<file path="src/rtl/vga_sprite_renderer_if.sv">
// Bundles the per-frame geometry, pixel coordinate and colour/collision outputs.
// The renderer takes the slave side; the pixel-timing source takes the master side.
interface vga_sprite_renderer_if #(
    parameter int NUM_OBS = 4
);
    logic                   frame_start;
    logic [9:0]             player_x;
    logic [9:0]             player_height;
    logic [10*NUM_OBS-1:0]  obs_x;
    logic [10*NUM_OBS-1:0]  obs_y;
    logic [10*NUM_OBS-1:0]  obs_w;
    logic [10*NUM_OBS-1:0]  obs_h;
    logic [NUM_OBS-1:0]     obs_en;
    logic [9:0]             x;
    logic [9:0]             y;
    logic                   active_pixels;
    logic [7:0]             VGA_R;
    logic [7:0]             VGA_G;
    logic [7:0]             VGA_B;
    logic                   collision;
    logic                   collision_valid;

    modport master (
        output frame_start, player_x, player_height,
        output obs_x, obs_y, obs_w, obs_h, obs_en,
        output x, y, active_pixels,
        input  VGA_R, VGA_G, VGA_B, collision, collision_valid
    );

    modport slave (
        input  frame_start, player_x, player_height,
        input  obs_x, obs_y, obs_w, obs_h, obs_en,
        input  x, y, active_pixels,
        output VGA_R, VGA_G, VGA_B, collision, collision_valid
    );
endinterface

</file>
<file path="src/rtl/vga_sprite_renderer.sv">
// Two-stage sprite renderer: one player box plus NUM_OBS rectangular obstacles,
// geometry latched once per frame, with per-frame player/obstacle overlap report.
module vga_sprite_renderer #(
    parameter int          NUM_OBS     = 4,
    parameter int          BOX_WIDTH   = 30,
    parameter int          BOX_Y_START = 315,
    parameter logic [23:0] C_PLAYER    = 24'h0000FF,
    parameter logic [23:0] C_OBS       = 24'hFF0000,
    parameter logic [23:0] C_BG        = 24'hFFFFFF
) (
    input  logic                  clk,
    input  logic                  rst_n,
    vga_sprite_renderer_if.slave  bus
);

    // Geometry comparisons run at 11 bits so that right/bottom edges past 1023 clip.
    localparam logic [10:0] BOX_W11 = 11'(BOX_WIDTH);
    localparam logic [10:0] BOX_Y11 = 11'(BOX_Y_START);

    // Half-open span test: start <= pos < start + len, with the sum kept at 11 bits.
    function automatic logic in_span(input logic [9:0] pos, input logic [9:0] start,
                                     input logic [10:0] len);
        logic [10:0] end_v;
        end_v = {1'b0, start} + len;
        return ({1'b0, pos} >= {1'b0, start}) && ({1'b0, pos} < end_v);
    endfunction

    // Per-frame shadow copies of the geometry
    logic [9:0]            px_q;
    logic [9:0]            ph_q;
    logic [10*NUM_OBS-1:0] ox_q;
    logic [10*NUM_OBS-1:0] oy_q;
    logic [10*NUM_OBS-1:0] ow_q;
    logic [10*NUM_OBS-1:0] oh_q;
    logic [NUM_OBS-1:0]    en_q;

    // Stage 1 / stage 2 pipeline and collision state
    logic                  player_hit_s;
    logic [NUM_OBS-1:0]    obs_hit_s;
    logic [10:0]           top_s;
    logic                  player_hit_q;
    logic [NUM_OBS-1:0]    obs_hit_q;
    logic                  act_q;
    logic [23:0]           rgb_d;
    logic [23:0]           rgb_q;
    logic                  overlap_s;
    logic                  hit_frame_q;
    logic                  collision_q;
    logic                  collision_valid_q;

    // Latch all geometry on frame_start so mid-frame input changes are invisible
    always_ff @(posedge clk or negedge rst_n) begin
        if (!rst_n) begin
            px_q <= 10'd0;
            ph_q <= 10'd0;
            ox_q <= '0;
            oy_q <= '0;
            ow_q <= '0;
            oh_q <= '0;
            en_q <= '0;
        end else if (bus.frame_start) begin
            px_q <= bus.player_x;
            ph_q <= bus.player_height;
            ox_q <= bus.obs_x;
            oy_q <= bus.obs_y;
            ow_q <= bus.obs_w;
            oh_q <= bus.obs_h;
            en_q <= bus.obs_en;
        end else begin
            px_q <= px_q;
            ph_q <= ph_q;
            ox_q <= ox_q;
            oy_q <= oy_q;
            ow_q <= ow_q;
            oh_q <= oh_q;
            en_q <= en_q;
        end
    end

    // Player hit: box hangs upward from BOX_Y_START; a tall box clamps its top at row 0
    always_comb begin
        top_s        = 11'd0;
        player_hit_s = 1'b0;
        if ({1'b0, ph_q} > BOX_Y11) begin
            top_s = 11'd0;
        end else begin
            top_s = BOX_Y11 - {1'b0, ph_q} + 11'd1;
        end
        if (ph_q == 10'd0) begin
            player_hit_s = 1'b0;
        end else begin
            player_hit_s = in_span(bus.x, px_q, BOX_W11)
                         && ({1'b0, bus.y} >= top_s)
                         && ({1'b0, bus.y} <= BOX_Y11);
        end
    end

    // Obstacle hits: zero width or height naturally yields an empty span
    always_comb begin
        obs_hit_s = '0;
        for (int i = 0; i < NUM_OBS; i++) begin
            obs_hit_s[i] = en_q[i]
                && in_span(bus.x, ox_q[10*i +: 10], {1'b0, ow_q[10*i +: 10]})
                && in_span(bus.y, oy_q[10*i +: 10], {1'b0, oh_q[10*i +: 10]});
        end
    end

    // Stage 1: register hit flags alongside the delayed visible-area flag
    always_ff @(posedge clk or negedge rst_n) begin
        if (!rst_n) begin
            player_hit_q <= 1'b0;
            obs_hit_q    <= '0;
            act_q        <= 1'b0;
        end else begin
            player_hit_q <= player_hit_s;
            obs_hit_q    <= obs_hit_s;
            act_q        <= bus.active_pixels;
        end
    end

    // Colour select: blanking forces black, obstacles win over the player
    always_comb begin
        rgb_d = 24'h000000;
        if (!act_q) begin
            rgb_d = 24'h000000;
        end else if (|obs_hit_q) begin
            rgb_d = C_OBS;
        end else if (player_hit_q) begin
            rgb_d = C_PLAYER;
        end else begin
            rgb_d = C_BG;
        end
    end

    // Stage 2: registered pixel colour
    always_ff @(posedge clk or negedge rst_n) begin
        if (!rst_n) begin
            rgb_q <= 24'h000000;
        end else begin
            rgb_q <= rgb_d;
        end
    end

    assign overlap_s = player_hit_q & (|obs_hit_q) & act_q;

    // Sticky per-frame overlap; on frame_start report it and restart, a same-cycle overlap seeds the new frame
    always_ff @(posedge clk or negedge rst_n) begin
        if (!rst_n) begin
            hit_frame_q       <= 1'b0;
            collision_q       <= 1'b0;
            collision_valid_q <= 1'b0;
        end else if (bus.frame_start) begin
            collision_q       <= hit_frame_q;
            collision_valid_q <= 1'b1;
            hit_frame_q       <= overlap_s;
        end else begin
            collision_q       <= collision_q;
            collision_valid_q <= 1'b0;
            hit_frame_q       <= hit_frame_q | overlap_s;
        end
    end

    assign bus.VGA_R           = rgb_q[23:16];
    assign bus.VGA_G           = rgb_q[15:8];
    assign bus.VGA_B           = rgb_q[7:0];
    assign bus.collision       = collision_q;
    assign bus.collision_valid = collision_valid_q;

endmodule

</file>
<file path="src/flat_wrapper.sv">
// flat-port wrapper written by rule: the top's interface ports become plain ports
module vga_sprite_renderer_flat 
#(
    parameter int          NUM_OBS     = 4,
    parameter int          BOX_WIDTH   = 30,
    parameter int          BOX_Y_START = 315,
    parameter logic [23:0] C_PLAYER    = 24'h0000FF,
    parameter logic [23:0] C_OBS       = 24'hFF0000,
    parameter logic [23:0] C_BG        = 24'hFFFFFF
)
  (clk, rst_n, bus_frame_start, bus_player_x, bus_player_height, bus_obs_x, bus_obs_y, bus_obs_w, bus_obs_h, bus_obs_en, bus_x, bus_y, bus_active_pixels, bus_VGA_R, bus_VGA_G, bus_VGA_B, bus_collision, bus_collision_valid);
  vga_sprite_renderer_if #(.NUM_OBS(NUM_OBS)) bus_i ();
  input  logic clk;
  input  logic rst_n;
  input wire logic [$bits(bus_i.frame_start)-1:0] bus_frame_start;
  input wire logic [$bits(bus_i.player_x)-1:0] bus_player_x;
  input wire logic [$bits(bus_i.player_height)-1:0] bus_player_height;
  input wire logic [$bits(bus_i.obs_x)-1:0] bus_obs_x;
  input wire logic [$bits(bus_i.obs_y)-1:0] bus_obs_y;
  input wire logic [$bits(bus_i.obs_w)-1:0] bus_obs_w;
  input wire logic [$bits(bus_i.obs_h)-1:0] bus_obs_h;
  input wire logic [$bits(bus_i.obs_en)-1:0] bus_obs_en;
  input wire logic [$bits(bus_i.x)-1:0] bus_x;
  input wire logic [$bits(bus_i.y)-1:0] bus_y;
  input wire logic [$bits(bus_i.active_pixels)-1:0] bus_active_pixels;
  output wire logic [$bits(bus_i.VGA_R)-1:0] bus_VGA_R;
  output wire logic [$bits(bus_i.VGA_G)-1:0] bus_VGA_G;
  output wire logic [$bits(bus_i.VGA_B)-1:0] bus_VGA_B;
  output wire logic [$bits(bus_i.collision)-1:0] bus_collision;
  output wire logic [$bits(bus_i.collision_valid)-1:0] bus_collision_valid;
  assign bus_i.frame_start = bus_frame_start;
  assign bus_i.player_x = bus_player_x;
  assign bus_i.player_height = bus_player_height;
  assign bus_i.obs_x = bus_obs_x;
  assign bus_i.obs_y = bus_obs_y;
  assign bus_i.obs_w = bus_obs_w;
  assign bus_i.obs_h = bus_obs_h;
  assign bus_i.obs_en = bus_obs_en;
  assign bus_i.x = bus_x;
  assign bus_i.y = bus_y;
  assign bus_i.active_pixels = bus_active_pixels;
  assign bus_VGA_R = bus_i.VGA_R;
  assign bus_VGA_G = bus_i.VGA_G;
  assign bus_VGA_B = bus_i.VGA_B;
  assign bus_collision = bus_i.collision;
  assign bus_collision_valid = bus_i.collision_valid;
  vga_sprite_renderer #(.NUM_OBS(NUM_OBS), .BOX_WIDTH(BOX_WIDTH), .BOX_Y_START(BOX_Y_START), .C_PLAYER(C_PLAYER), .C_OBS(C_OBS), .C_BG(C_BG)) u_core (.clk(clk), .rst_n(rst_n), .bus(bus_i));
endmodule
</file>
<file path="config.mk">
export PLATFORM = ihp-sg13g2
export DESIGN_NAME = vga_sprite_renderer_flat
export DESIGN_NICKNAME = d
export VERILOG_FILES = /design/src/rtl/vga_sprite_renderer_if.sv /design/src/rtl/vga_sprite_renderer.sv /design/src/flat_wrapper.sv
export SDC_FILE = /design/constraint.sdc
export NUM_CORES = 1
export LEC_CHECK = 0
export ABC_AREA = 1
export BUFFER_PORTS_ARGS = -buffer_cell sg13g2_buf_4
export CELL_PAD_IN_SITES_DETAIL_PLACEMENT = 1
export CELL_PAD_IN_SITES_GLOBAL_PLACEMENT = 1
export CORE_MARGIN = 24
export CORE_UTILIZATION = 48
export DETAILED_ROUTE_END_ITERATION = 8
export PLACE_DENSITY = 0.95
export SYNTH_ARGS = -nofsm -noshare
export SYNTH_HDL_FRONTEND = slang
export SYNTH_SLANG_ARGS = --single-unit
</file>
<file path="constraint.sdc">
create_clock -name clk -period 3.9 [get_ports clk]
set_input_delay 0.585 -clock clk [delete_from_list [all_inputs] [get_ports clk]]
set_output_delay 0.585 -clock clk [all_outputs]
set_load 0.03 [all_outputs]
</file>
; ---- Word-level counts from Yosys, hierarchy flattened
; Cells that the tools add are included.
[op_classes]
n_lt_le_gt_ge = 21
muxes = 7
reduce_logical = 21
add_sub_neg = 11
n_bitwise = 3
[op_table]
columns = operator, count
row1 = $lt A10 B11 Y1, 9
row2 = $ge A10 B10 Y1, 9
row3 = $add A10 B10 Y11, 8
row4 = $mux W24, 3
row5 = $logic_and A1 B1 Y1, 19
row6 = $add A10 B5 Y11 const B, 1
row7 = $add A11 B1 Y11 const B, 1
row8 = $ge A10 B11 Y1, 1
row9 = $mux W11, 1
row10 = $sub A9 B10 Y11 const A, 1
row11 = $gt A10 B9 Y1 const B, 1
row12 = $le A10 B9 Y1 const B, 1
row13 = $logic_not A10 Y1, 1
row14 = $reduce_or A4 Y1, 1
row15 = $mux W1, 3
row16 = $and A1 B1 Y1, 2
row17 = $or A1 B1 Y1, 1
[totals]
in_bits = 208
word_cells = 77
regBits = 217
output_inout_bits = 26

; ---- Logic depth before layout (Yosys ltp)
; Gate-level depths: netlist of run 1.
[logic_depth]
ltp_word = 7
mapped_depth = 21
depth_no_buf = 21

; ---- Worst setup path before layout of run 1
; Ideal clock, no wire load.
[synth_timing]
path_kind = input port to flip-flop
from = input bus_x[1]
to = register u_core.obs_hit_q[0]
arrival_time_ns = 1.659
n_path_buf = 2
setup_ns = 0.119
cell_stages = 21
setup_slack_ns = 2.122
path_cell_list = buf_2 -> inv_1 -> buf_2 -> nand2_1 -> nand2_1 -> nand3_1 -> nand2_1 -> nand2b_1 -> a21oi_1 -> nand2_1 -> nand2b_1 -> nand2_1 -> nand2_1 -> nand2b_1 -> nand2_1 -> nand2_1 -> nand2_1 -> nand2_1 -> nand2_2 -> nand2_1 -> nor2b_2
[synth_between]
elab_chain_len = 4
word_cells_on_any_way = 5
[synth_lines]
columns = element, line_no
row1 = "start, declared", flat_wrapper.sv:23  ; input wire logic [$bits(bus_i.x)-1:0] bus_x;
row2 = $lt A10 B11 Y1 or $ge A10 B10 Y1 (tied branches), vga_sprite_renderer.sv:25  ; return ({1'b0, pos} >= {1'b0, start}) && ({1'b0, pos} < end_v);
row3 = $logic_and A1 B1 Y1 *, vga_sprite_renderer.sv:25
row4 = $logic_and A1 B1 Y1 *, vga_sprite_renderer.sv:103  ; && in_span(bus.x, ox_q[10*i +: 10], {1'b0, ow_q[10*i +: 10]})
row5 = $logic_and A1 B1 Y1 *, vga_sprite_renderer.sv:104  ; && in_span(bus.y, oy_q[10*i +: 10], {1'b0, oh_q[10*i +: 10]});
row6 = net u_core.obs_hit_s[0], vga_sprite_renderer.sv:39  ; logic [NUM_OBS-1:0] obs_hit_s;
row7 = "end signal, assigned", vga_sprite_renderer.sv:116  ; obs_hit_q <= obs_hit_s;
row8 = "end, declared", vga_sprite_renderer.sv:42  ; logic [NUM_OBS-1:0] obs_hit_q;
; The timed path passes the listed nets; every way through them passes the cells marked *.
; A chain may end at the register's enable or synchronous reset.

; ---- Worst setup path in the final report of run 1
[layout_timing]
from = register u_core.ox_q[20]
to = register u_core.obs_hit_q[2]
[layout_between]
elab_chain_len = 5
word_cells_on_any_way = 6
[layout_lines]
columns = element, line_no
row1 = "start, declared", vga_sprite_renderer.sv:31  ; logic [10*NUM_OBS-1:0] ox_q;
row2 = "start signal, assigned", vga_sprite_renderer.sv:64  ; ox_q <= bus.obs_x;
row3 = "start signal, assigned", vga_sprite_renderer.sv:72  ; ox_q <= ox_q;
row4 = $add A10 B10 Y11, vga_sprite_renderer.sv:24  ; end_v = {1'b0, start} + len;
row5 = $lt A10 B11 Y1, vga_sprite_renderer.sv:25
row6 = $logic_and A1 B1 Y1 *, vga_sprite_renderer.sv:25
row7 = $logic_and A1 B1 Y1 *, vga_sprite_renderer.sv:103
row8 = $logic_and A1 B1 Y1 *, vga_sprite_renderer.sv:104
row9 = net u_core.obs_hit_s[2], vga_sprite_renderer.sv:39
; Marks and branches as above.

==> results.ini, run 1 <==
[status]
status = finished, violations left
violations = max-fanout violations

[sta]
fin_setup_tns_ns = 0
slew_headroom_pct = 88.91
fin_crit_ns = 1.956
fin_worst_skew_ns = 0.01707
drv_fanout = 1
worst_slack_ns = 1.944
fmax_ghz = 0.5113
slew_violations = 0
holdWs_ns = 0.3000
setup_violations = 0
rsz0062_at_grt = false
fin_crit_sh_pct = 50.15
tightest_slew_ns = 0.2780
hold_viol = 0

[worst_setup_path]
cp.arrival_ns = 2.20
path_delay_family = simple AND/OR/NAND/NOR gates
crit_type = reg2reg
r2r_setup_slack_ns = 1.94
crit_top_cell = nand2_1
r2r-start = u_core.ox_q[20]
max_stage_delay_ns = 0.22
start_kind = register
worstPathMaxFanout = 5
r2r_end = u_core.obs_hit_q[2]
r2r_cells = 16
crit_slowest_cell = dfrbpq_1
worst_setup_path_end_kind = register
path_cells = nand2_2 -> o21ai_1 -> nand2_2 -> nand2_2 -> nand2_2 -> nand3_1 -> nand3_1 -> nand2_1 -> xor2_1 -> nand2_1 -> nand2_1 -> nand2_1 -> nand2_1 -> nand3_1 -> a21oi_1 -> nor2_1
endpoint = u_core.obs_hit_q[2]
cp_data_required_time_ns = 4.15
worst-path-stages = 16
critPathLaunch = u_core.ox_q[20]
path_buf_inv = 0

[synth]
post_synth_num_cell_types = 33
ys_warn_count = 1
syn_nets = 2027
syn_area_sq_mm = 0.02380
avgSynthCellArea_sq_um = 13.08
synth-seq-cells = 196
netlist_instances = 1819
ys_seq_area_share_pct = 40.36

[cells_and_area]
syn2layout_area_growth_pct = 20.04
seq_area_sq_mm = 0.009602
final_cell_mix = 500 x nand2_1, 233 x buf_4, 202 x inv_1, 196 x dfrbpq_1, 182 x o21ai_1
final_common_cell = nand2_1
diodes = 0
fin_util_pct = 58.62
final_cell_area_sq_mm = 0.02856
multiInputGateArea_sq_mm = 0.01219
drive_gt1_share_pct = 16.42
n_fill_cell = 3460
num-nets-final = 2307

[clock_network]
numCtsBuffers = 49
hold_buffers = 0
cts_root_buf = buf_8
clk_latency_ns = 0.38
cts_resized = 0
path_clk_slew_ns = 0.03
htree_levels = 5
cts_setup_buffers = 0
clkSinkCount = 196
cts_tree = done
cts.path.max_buffers = 3

[drt]
antenna_left = 0
wl_metal4_um = 2278
firstDrtPassIters = 4
drc = 0
wl_metal2_um = 35740
wirelength_um = 62480
vias = 12952
routed_via_density = 6.165
wl_metal3_um = 24450
routedWlPerCell_um = 29.74
drt_iter0_drc = 745

[grt]
grt_pass1_wl_um = 94540
grt_usage_pct = 11.06
grt_max_degree = 17
grt.overflow.total = 0
antenna_found_initial = 0
grtUsagemetal4_pct = 0.2536
grt_pass1_vias = 13083
grtUsagemetal3_pct = 15.47
globalRoutemetal2Util_pct = 30.12
grt.busiest_layer = Metal2

[floorplan]
pin_count = 234
dieArea_sq_mm = 0.07325
chipHeight_um = 270.7
num_rows = 58
taps = 0
die_width_um = 270.7
floorplan.initialDensity_pct = 48.84
core_sq_mm = 0.04872

[worst_hold_path]
hold_path_class = reg2reg

[power_and_ir_drop]
p_leak_nw = 1211
p_per_area_mw_per_mm2 = 216.6
peakVddDrop_mv = 5.385

[placement]
dpl.hpwl_um = 51170
dpl_worst_slack_ns = 1.759
dpl_cell_area_sq_mm = 0.02704
io_buffers = 233
globalplace.congestion = 0.5604

[job]
drv_cap = 0

-- registers in the layout (all words and copies together), names as in the netlist --
signal,cells
u_core.en_q,4
u_core.act_q,1
u_core.rgb_q,3
u_core.bus.collision_valid,1
u_core.ow_q,40
u_core.obs_hit_q,4
u_core.oy_q,40
u_core.hit_frame_q,1
u_core.px_q,10
u_core.ox_q,40
u_core.player_hit_q,1
u_core.oh_q,40
u_core.ph_q,10
u_core.bus.collision,1
-- worst min path at each step --
stage | start | slack, ns | cells after the start | endpoint
after global placement | u_core.act_q | 0.28 | 2 | u_core.rgb_q[22]
after floorplan | u_core.player_hit_q | 0.25 | 1 | u_core.rgb_q[15]
after CTS | bus_active_pixels | 0.28 | 1 | u_core.act_q
after global routing | bus_frame_start | 0.26 | 1 | u_core.bus.collision_valid
final | u_core.hit_frame_q | 0.30 | 2 | u_core.hit_frame_q
after detailed placement | u_core.hit_frame_q | 0.29 | 2 | u_core.hit_frame_q
-- through the flow --
step,total power [mW],cells
2_1_floorplan,3.869,1819
3_3_place_gp,4.236,2048
3_5_place_dp,4.308,2048
4_1_cts,6.188,2101
5_1_grt,6.430,2101
6_report,6.188,2101
-- final cells by class --
class	count	share of cell area (%)
flip-flops and latches	196	33.61
clock inverters	4	0.07622
inverters	199	3.799
clock buffers	49	5.266
multi-input cells	1313	42.67
repair buffers	340	14.57
-- synth_stat cells (all sizes together) --
library cell | number | area (sq um)
a21o | 7 | 88.91
a21oi | 71 | 665.9
a221oi | 3 | 43.55
a22oi | 67 | 726.9
and3 | 1 | 12.70
and4 | 1 | 14.52
buf | 111 | 919.9
dfrbpq | 196 | 9602
inv | 199 | 1085
mux2 | 71 | 1292
nand2 | 543 | 4097
nand2b | 50 | 486.3
nand3 | 86 | 780.2
nand3b | 9 | 114.3
nand4 | 9 | 97.98
nor2 | 118 | 867.3
nor2b | 16 | 152.4
nor3 | 7 | 63.50
nor4 | 2 | 21.77
o21ai | 182 | 1651
or2 | 1 | 9.072
xnor2 | 35 | 508.0
xor2 | 34 | 493.5
-- per-layer routing --
metal	vias up	share of wire [%]
Metal1	6570	-
Metal2	6046	57
Metal3	336	39
Metal4	0	3.6
Metal5	-	0
-- power by group --
part | internal [mW] | total [mW] | switching [mW]
registers | 2.90 | 3.01 | 0.116
logic | 0.554 | 1.30 | 0.746
clock network | 1.22 | 1.87 | 0.652
total | 4.67 | 6.19 | 1.51
-- cell families after synthesis --
group	count (synthesis)	share of synthesized area, %
and+or+nand+nor	843	28.23
muxes	71	5.429
buffers and inverters	310	8.426
DFF	196	40.36
xor gates and xnor gates	69	4.209
AOI/OAI and AO/OA	330	13.35
-- worst min-delay path, cell delays in order (launching register included) --
cell and delay (ns):
dfrbpq_1 0.17, inv_1 0.05, o21ai_1 0.05
Note: power is estimated with default switching activity, not from simulation.
==> run 2, diff against run 1 <==
- CORE_UTILIZATION: 48 -> 44
- PLACE_DENSITY: 0.95 -> 0.93
- clock period: 3.9 -> 1.8 ns (I/O delays scaled with it)
==> run 2 against run 1 <==
The run ends with max-fanout violations, negative setup slack unresolved; worst hold slack worse by 0.24 ns; routed wire length up 8.1%; global-route usage down 0.55 points; critical endpoint is now u_core.obs_hit_q[1]; sequential share of layout area down 1.4 points; first-iteration DRC count up 9.5%; final cell count up 4.9%; power up 120%; critical path depth up 1.
==> results.ini, run 2 (synthesized netlist as in run 1, its figures left out) <==
[power_and_ir_drop]
peakVddDrop_mv = 7.968
p_per_area_mw_per_mm2 = 457.0
p_leak_nw = 1389

[worst_setup_path]
cp.arrival_ns = 2.13
critPathLaunch = u_core.oy_q[10]
worst_setup_path_end_kind = register
r2r_setup_slack_ns = -0.08
r2r_end = u_core.obs_hit_q[1]
worstPathMaxFanout = 4
r2r_cells = 17
crit_type = reg2reg
r2r-start = u_core.oy_q[10]
cp_data_required_time_ns = 2.06
start_kind = register

[worst_hold_path]
hold_path_class = in2reg
worstHoldStart = bus_obs_x[30]
min_to = u_core.ox_q[30]
hold_depth = 3

[sta]
hold_viol = 0
slew_violations = 0
tightest_slew_ns = 0.2952
slew_headroom_pct = 88.23
fmax_ghz = 0.5324
worst_slack_ns = -0.07841
setup_violations = 1
drv_fanout = 1
fin_worst_skew_ns = 0.006532
fin_setup_tns_ns = -0.07841
fin_crit_sh_pct = 104.4
fin_crit_ns = 1.878

[cells_and_area]
final_cell_area_sq_mm = 0.02989
drive_gt1_share_pct = 17.42
stdcell_count = 2204
fin_util_pct = 56.72
num-nets-final = 2410
diodes = 0
final_cell_mix = 492 x nand2_1, 236 x buf_4, 202 x inv_1, 182 x o21ai_1, 182 x dfrbpq_1
syn2layout_area_growth_pct = 25.59
final_common_cell = nand2_1

[floorplan]
taps = 0
pin_count = 234
num_rows = 60
floorplan.initialDensity_pct = 45.16
core_sq_mm = 0.05269
chipHeight_um = 280.6
dieArea_sq_mm = 0.07871
die_width_um = 280.6

[clock_network]
numCtsBuffers = 49
cts_root_buf = buf_8
path_clk_slew_ns = 0.03
htree_levels = 5
cts.path.max_buffers = 3
cts_tree = done
clk_latency_ns = 0.38
clkSinkCount = 196

[drt]
antenna_left = 0
drt_iter0_drc = 816
routed_via_density = 6.181
firstDrtPassIters = 5
routedWlPerCell_um = 30.63
drc = 0
vias = 13624
wirelength_um = 67510

[placement]
dp.cells = 2069
dpl_worst_slack_ns = 0.02069
dpl.hpwl_um = 51400
globalplace.congestion = 0.5380
io_buffers = 233
dpl_cell_area_sq_mm = 0.02726

[grt]
grt_pass1_wl_um = 95650
grt.overflow.total = 0
grt_max_degree = 17
antenna_found_initial = 0
grt_pass1_vias = 13266
grt_usage_pct = 10.51

[job]
drv_cap = 0

[status]
violations = max-fanout violations, negative setup slack
status = finished, violations left

-- run 2: worst max-delay path by stage --
stage | to | slack (ns) | depth (start not counted)
final | u_core.obs_hit_q[1] | -0.08 | 17
after floorplan | u_core.obs_hit_q[0] | 0.33 | 16
after global placement | u_core.obs_hit_q[2] | 0.14 | 16
after global routing | u_core.obs_hit_q[1] | -0.19 | 17
after detailed placement | u_core.obs_hit_q[1] | 0.02 | 17
after CTS | u_core.obs_hit_q[1] | 0.001 | 16
-- run 2: where the power goes --
group | total (mW) | internal [mW] | switching [mW]
Combinational | 3.03 | 1.31 | 1.72
Sequential | 6.53 | 6.29 | 0.242
Clock | 4.09 | 2.65 | 1.44
-- run 2: cell type report --
class                   count  area [sq um]
multi-input cells        1313         12230
inverters                 199          1085
flip-flops and latches    196          9627
fillers                  3717         22810
clock buffers              49          1504
clock inverters             4         21.77
repair buffers            443          5418
-- run 2: through the flow --
| stage | hold WS (ns) | power [mW] |
|---|---|---|
| detailed placement | 0.2718 | 9.344 |
| global route | 0.01837 | 14.20 |
| finish | 0.05697 | 13.66 |
| CTS | 0.01975 | 13.49 |
| global placement | 0.2678 | 9.194 |
| floorplan | 0.2490 | 8.382 |
-- run 2: metal layers --
metal | GRT usage (%) | vias to the layer above | wire length (um)
Metal5 | 0 | - | 27
Metal1 | - | 6786 | -
Metal2 | 28.52 | 6365 | 38620
Metal3 | 14.78 | 469 | 25890
Metal4 | 0.2141 | 4 | 2974
-- run 2: timing repair --
action                                  in CTS  in global routing
endpoints found under the hold margin        1                 47
gates resized for setup                      2                 22
endpoints found under the setup margin       2                  4
setup buffers                                2                 32
hold buffers                                 1                 47
pin swaps                                    4                 25
-- run 2: worst max-delay path: stages, from the launching register on --
cell and delay (ns):
dfrbpq_2 0.21, nand2_2 0.06, o21ai_1 0.15, nand2_1 0.12
nand2_2 0.07, nand2_2 0.07, nand3_1 0.08, nand3_1 0.08
nand2_1 0.07, nand3_1 0.15, nand2_1 0.07, nand2_1 0.08
xnor2_1 0.15, nor2_2 0.06, nor2_1 0.10, nand2_2 0.08
nand2_2 0.05, nor2b_2 0.11
==> run 3, diff against run 2 <==
- REMOVE_ABC_BUFFERS: not set -> 1
==> run 3 against run 2 <==
The run ends with max-fanout violations unresolved; count of clock-buffer cells in the layout stayed put; first-iteration DRC count decreased by 6.5%; largest cell class unchanged; worst setup slack improved by 0.092 ns; maximum frequency is 5.2% higher; global-route usage about the same; clock power about the same; critical path type unchanged; via count fell by 3.5%; routed wire length decreased by 3.2%; final cell count down 1.6%; flip-flop and latch count unchanged; largest power group unchanged.
==> results.ini, run 3 (synthesized netlist as in run 1, its figures left out) <==
[status]
status = finished, violations left
violations = max-fanout violations

[worst_setup_path]
worstPathMaxFanout = 3
path_delay_family = simple AND/OR/NAND/NOR gates
path_cells = nand2_2 -> o21ai_1 -> buf_1 -> xor2_1 -> nand2_1 -> a21oi_1 -> nand2_1 -> nand2_1 -> a21oi_1 -> nand2_1 -> nand2b_1 -> nand2_1 -> nand2_1 -> nand3_1 -> nand2_2 -> nand2_2 -> nor2b_2
cp_data_required_time_ns = 2.05
max_stage_delay_ns = 0.19
path_buf_inv = 1
start_kind = register
crit_top_cell = nand2_1
crit_slowest_cell = dfrbpq_2
cp.arrival_ns = 2.04
worst_setup_path_end_kind = register
crit_type = reg2reg

[sta]
fin_worst_skew_ns = 0.005372
tightest_slew_ns = 0.2920
hold_viol = 0
slew_violations = 0
fmax_ghz = 0.5599
fin_crit_sh_pct = 99.23
setup_violations = 0
rsz0062_at_grt = true
fin_crit_ns = 1.786
drv_fanout = 1
slew_headroom_pct = 88.35
fin_setup_tns_ns = 0

[grt]
grt_pass1_wl_um = 96450
grt_pass1_vias = 13294
grt_max_degree = 17
antenna_found_initial = 0
grt_usage_pct = 10.56
grt.overflow.total = 0

[drt]
drt_iter0_drc = 763
routed_via_density = 6.062
vias = 13142
wirelength_um = 65330
firstDrtPassIters = 5
routedWlPerCell_um = 30.13
drc = 0
antenna_left = 0

[cells_and_area]
seq_area_sq_mm = 0.009633
final_common_cell = nand2_1
final_cell_mix = 486 x nand2_1, 235 x buf_4, 202 x inv_1, 182 x o21ai_1, 179 x dfrbpq_1
drive_gt1_share_pct = 18.36
n_fill_cell = 3763
syn2layout_area_growth_pct = 23.00
diodes = 0
final_cell_area_sq_mm = 0.02927
stdcell_count = 2168
multiInputGateArea_sq_mm = 0.01227
num-nets-final = 2374

[placement]
io_buffers = 233
dpl.hpwl_um = 52590
globalplace.congestion = 0.5293
dp.cells = 2068
dpl_cell_area_sq_mm = 0.02728

[worst_hold_path]
hold_path_class = in2reg

[clock_network]
cts_root_buf = buf_8
htree_levels = 5
numCtsBuffers = 49
cts.path.max_buffers = 3
cts_tree = done
clkSinkCount = 196
path_clk_slew_ns = 0.03
clk_latency_ns = 0.38

[floorplan]
dieArea_sq_mm = 0.07871
taps = 0
die_width_um = 280.6
floorplan.initialDensity_pct = 45.16
num_rows = 60
chipHeight_um = 280.6
pin_count = 234
core_sq_mm = 0.05269

[job]
drv_cap = 0

[power_and_ir_drop]
p_leak_nw = 1414
peakVddDrop_mv = 8.650
p_per_area_mw_per_mm2 = 463.6

[run 3: power breakdown]
part	switching, mW	internal, mW
Clock	1.41	2.65
Sequential	0.243	6.29
Combinational	1.71	1.27
[run 3: repair_timing]
action / in CTS / in global routing
setup endpoints to repair: 3 / 5
hold buffers: 1 / 0
gates resized for setup: 0 / 39
hold endpoints to repair: 1 / 0
setup buffers: 4 / 42
pin swaps: 4 / 40
[run 3: layout make-up]
class                   count  area share (%)
flip-flops and latches    196           32.91
multi-input cells        1313           41.93
inverters                 199           3.707
clock inverters             4         0.07439
repair buffers            407           16.24
clock buffers              49           5.139
[run 3: worst paths after layout]
kind | cells past startpoint | endpoint | slack, ns | startpoint
min reg2reg | 1 | u_core.rgb_q[15] | 0.28 | u_core.player_hit_q
max | 17 | u_core.obs_hit_q[0] | 0.01 | u_core.oh_q[0]
max in group asynchronous | 4 | u_core.oh_q[3] | 1.05 | rst_n
min in group asynchronous | 1 | u_core.oh_q[7] | 0.14 | rst_n
min | 3 | u_core.oh_q[36] | 0.06 | bus_obs_h[36]
max reg2reg | 17 | u_core.obs_hit_q[0] | 0.01 | u_core.oh_q[0]
[run 3: tightest hold or removal path: stages]
cell	delay, ns
buf_4	0.06
nand2_1	0.04
o21ai_1	0.04
[run 3: routing by layer]
| layer | track usage, % | wire (um) | vias to the layer above |
|---|---|---|---|
| Metal5 | 0 | 32 | - |
| Metal4 | 0.1428 | 2376 | 3 |
| Metal3 | 14.94 | 25750 | 370 |
| Metal2 | 28.60 | 37170 | 6070 |
| Metal1 | - | - | 6699 |
[run 3: through the flow]
step	util [%]	worst slack, ns	hold WS [ns]	power, mW
6_report	55.55	0.01384	0.05730	13.57
2_1_floorplan	-	0.3298	0.2490	8.221
3_3_place_gp	51.77	0.08005	0.2586	9.204
5_1_grt	55.55	-0.1406	0.02742	14.12
3_5_place_dp	51.77	-0.002512	0.2655	9.373
4_1_cts	54.75	0.001497	0.02971	13.47
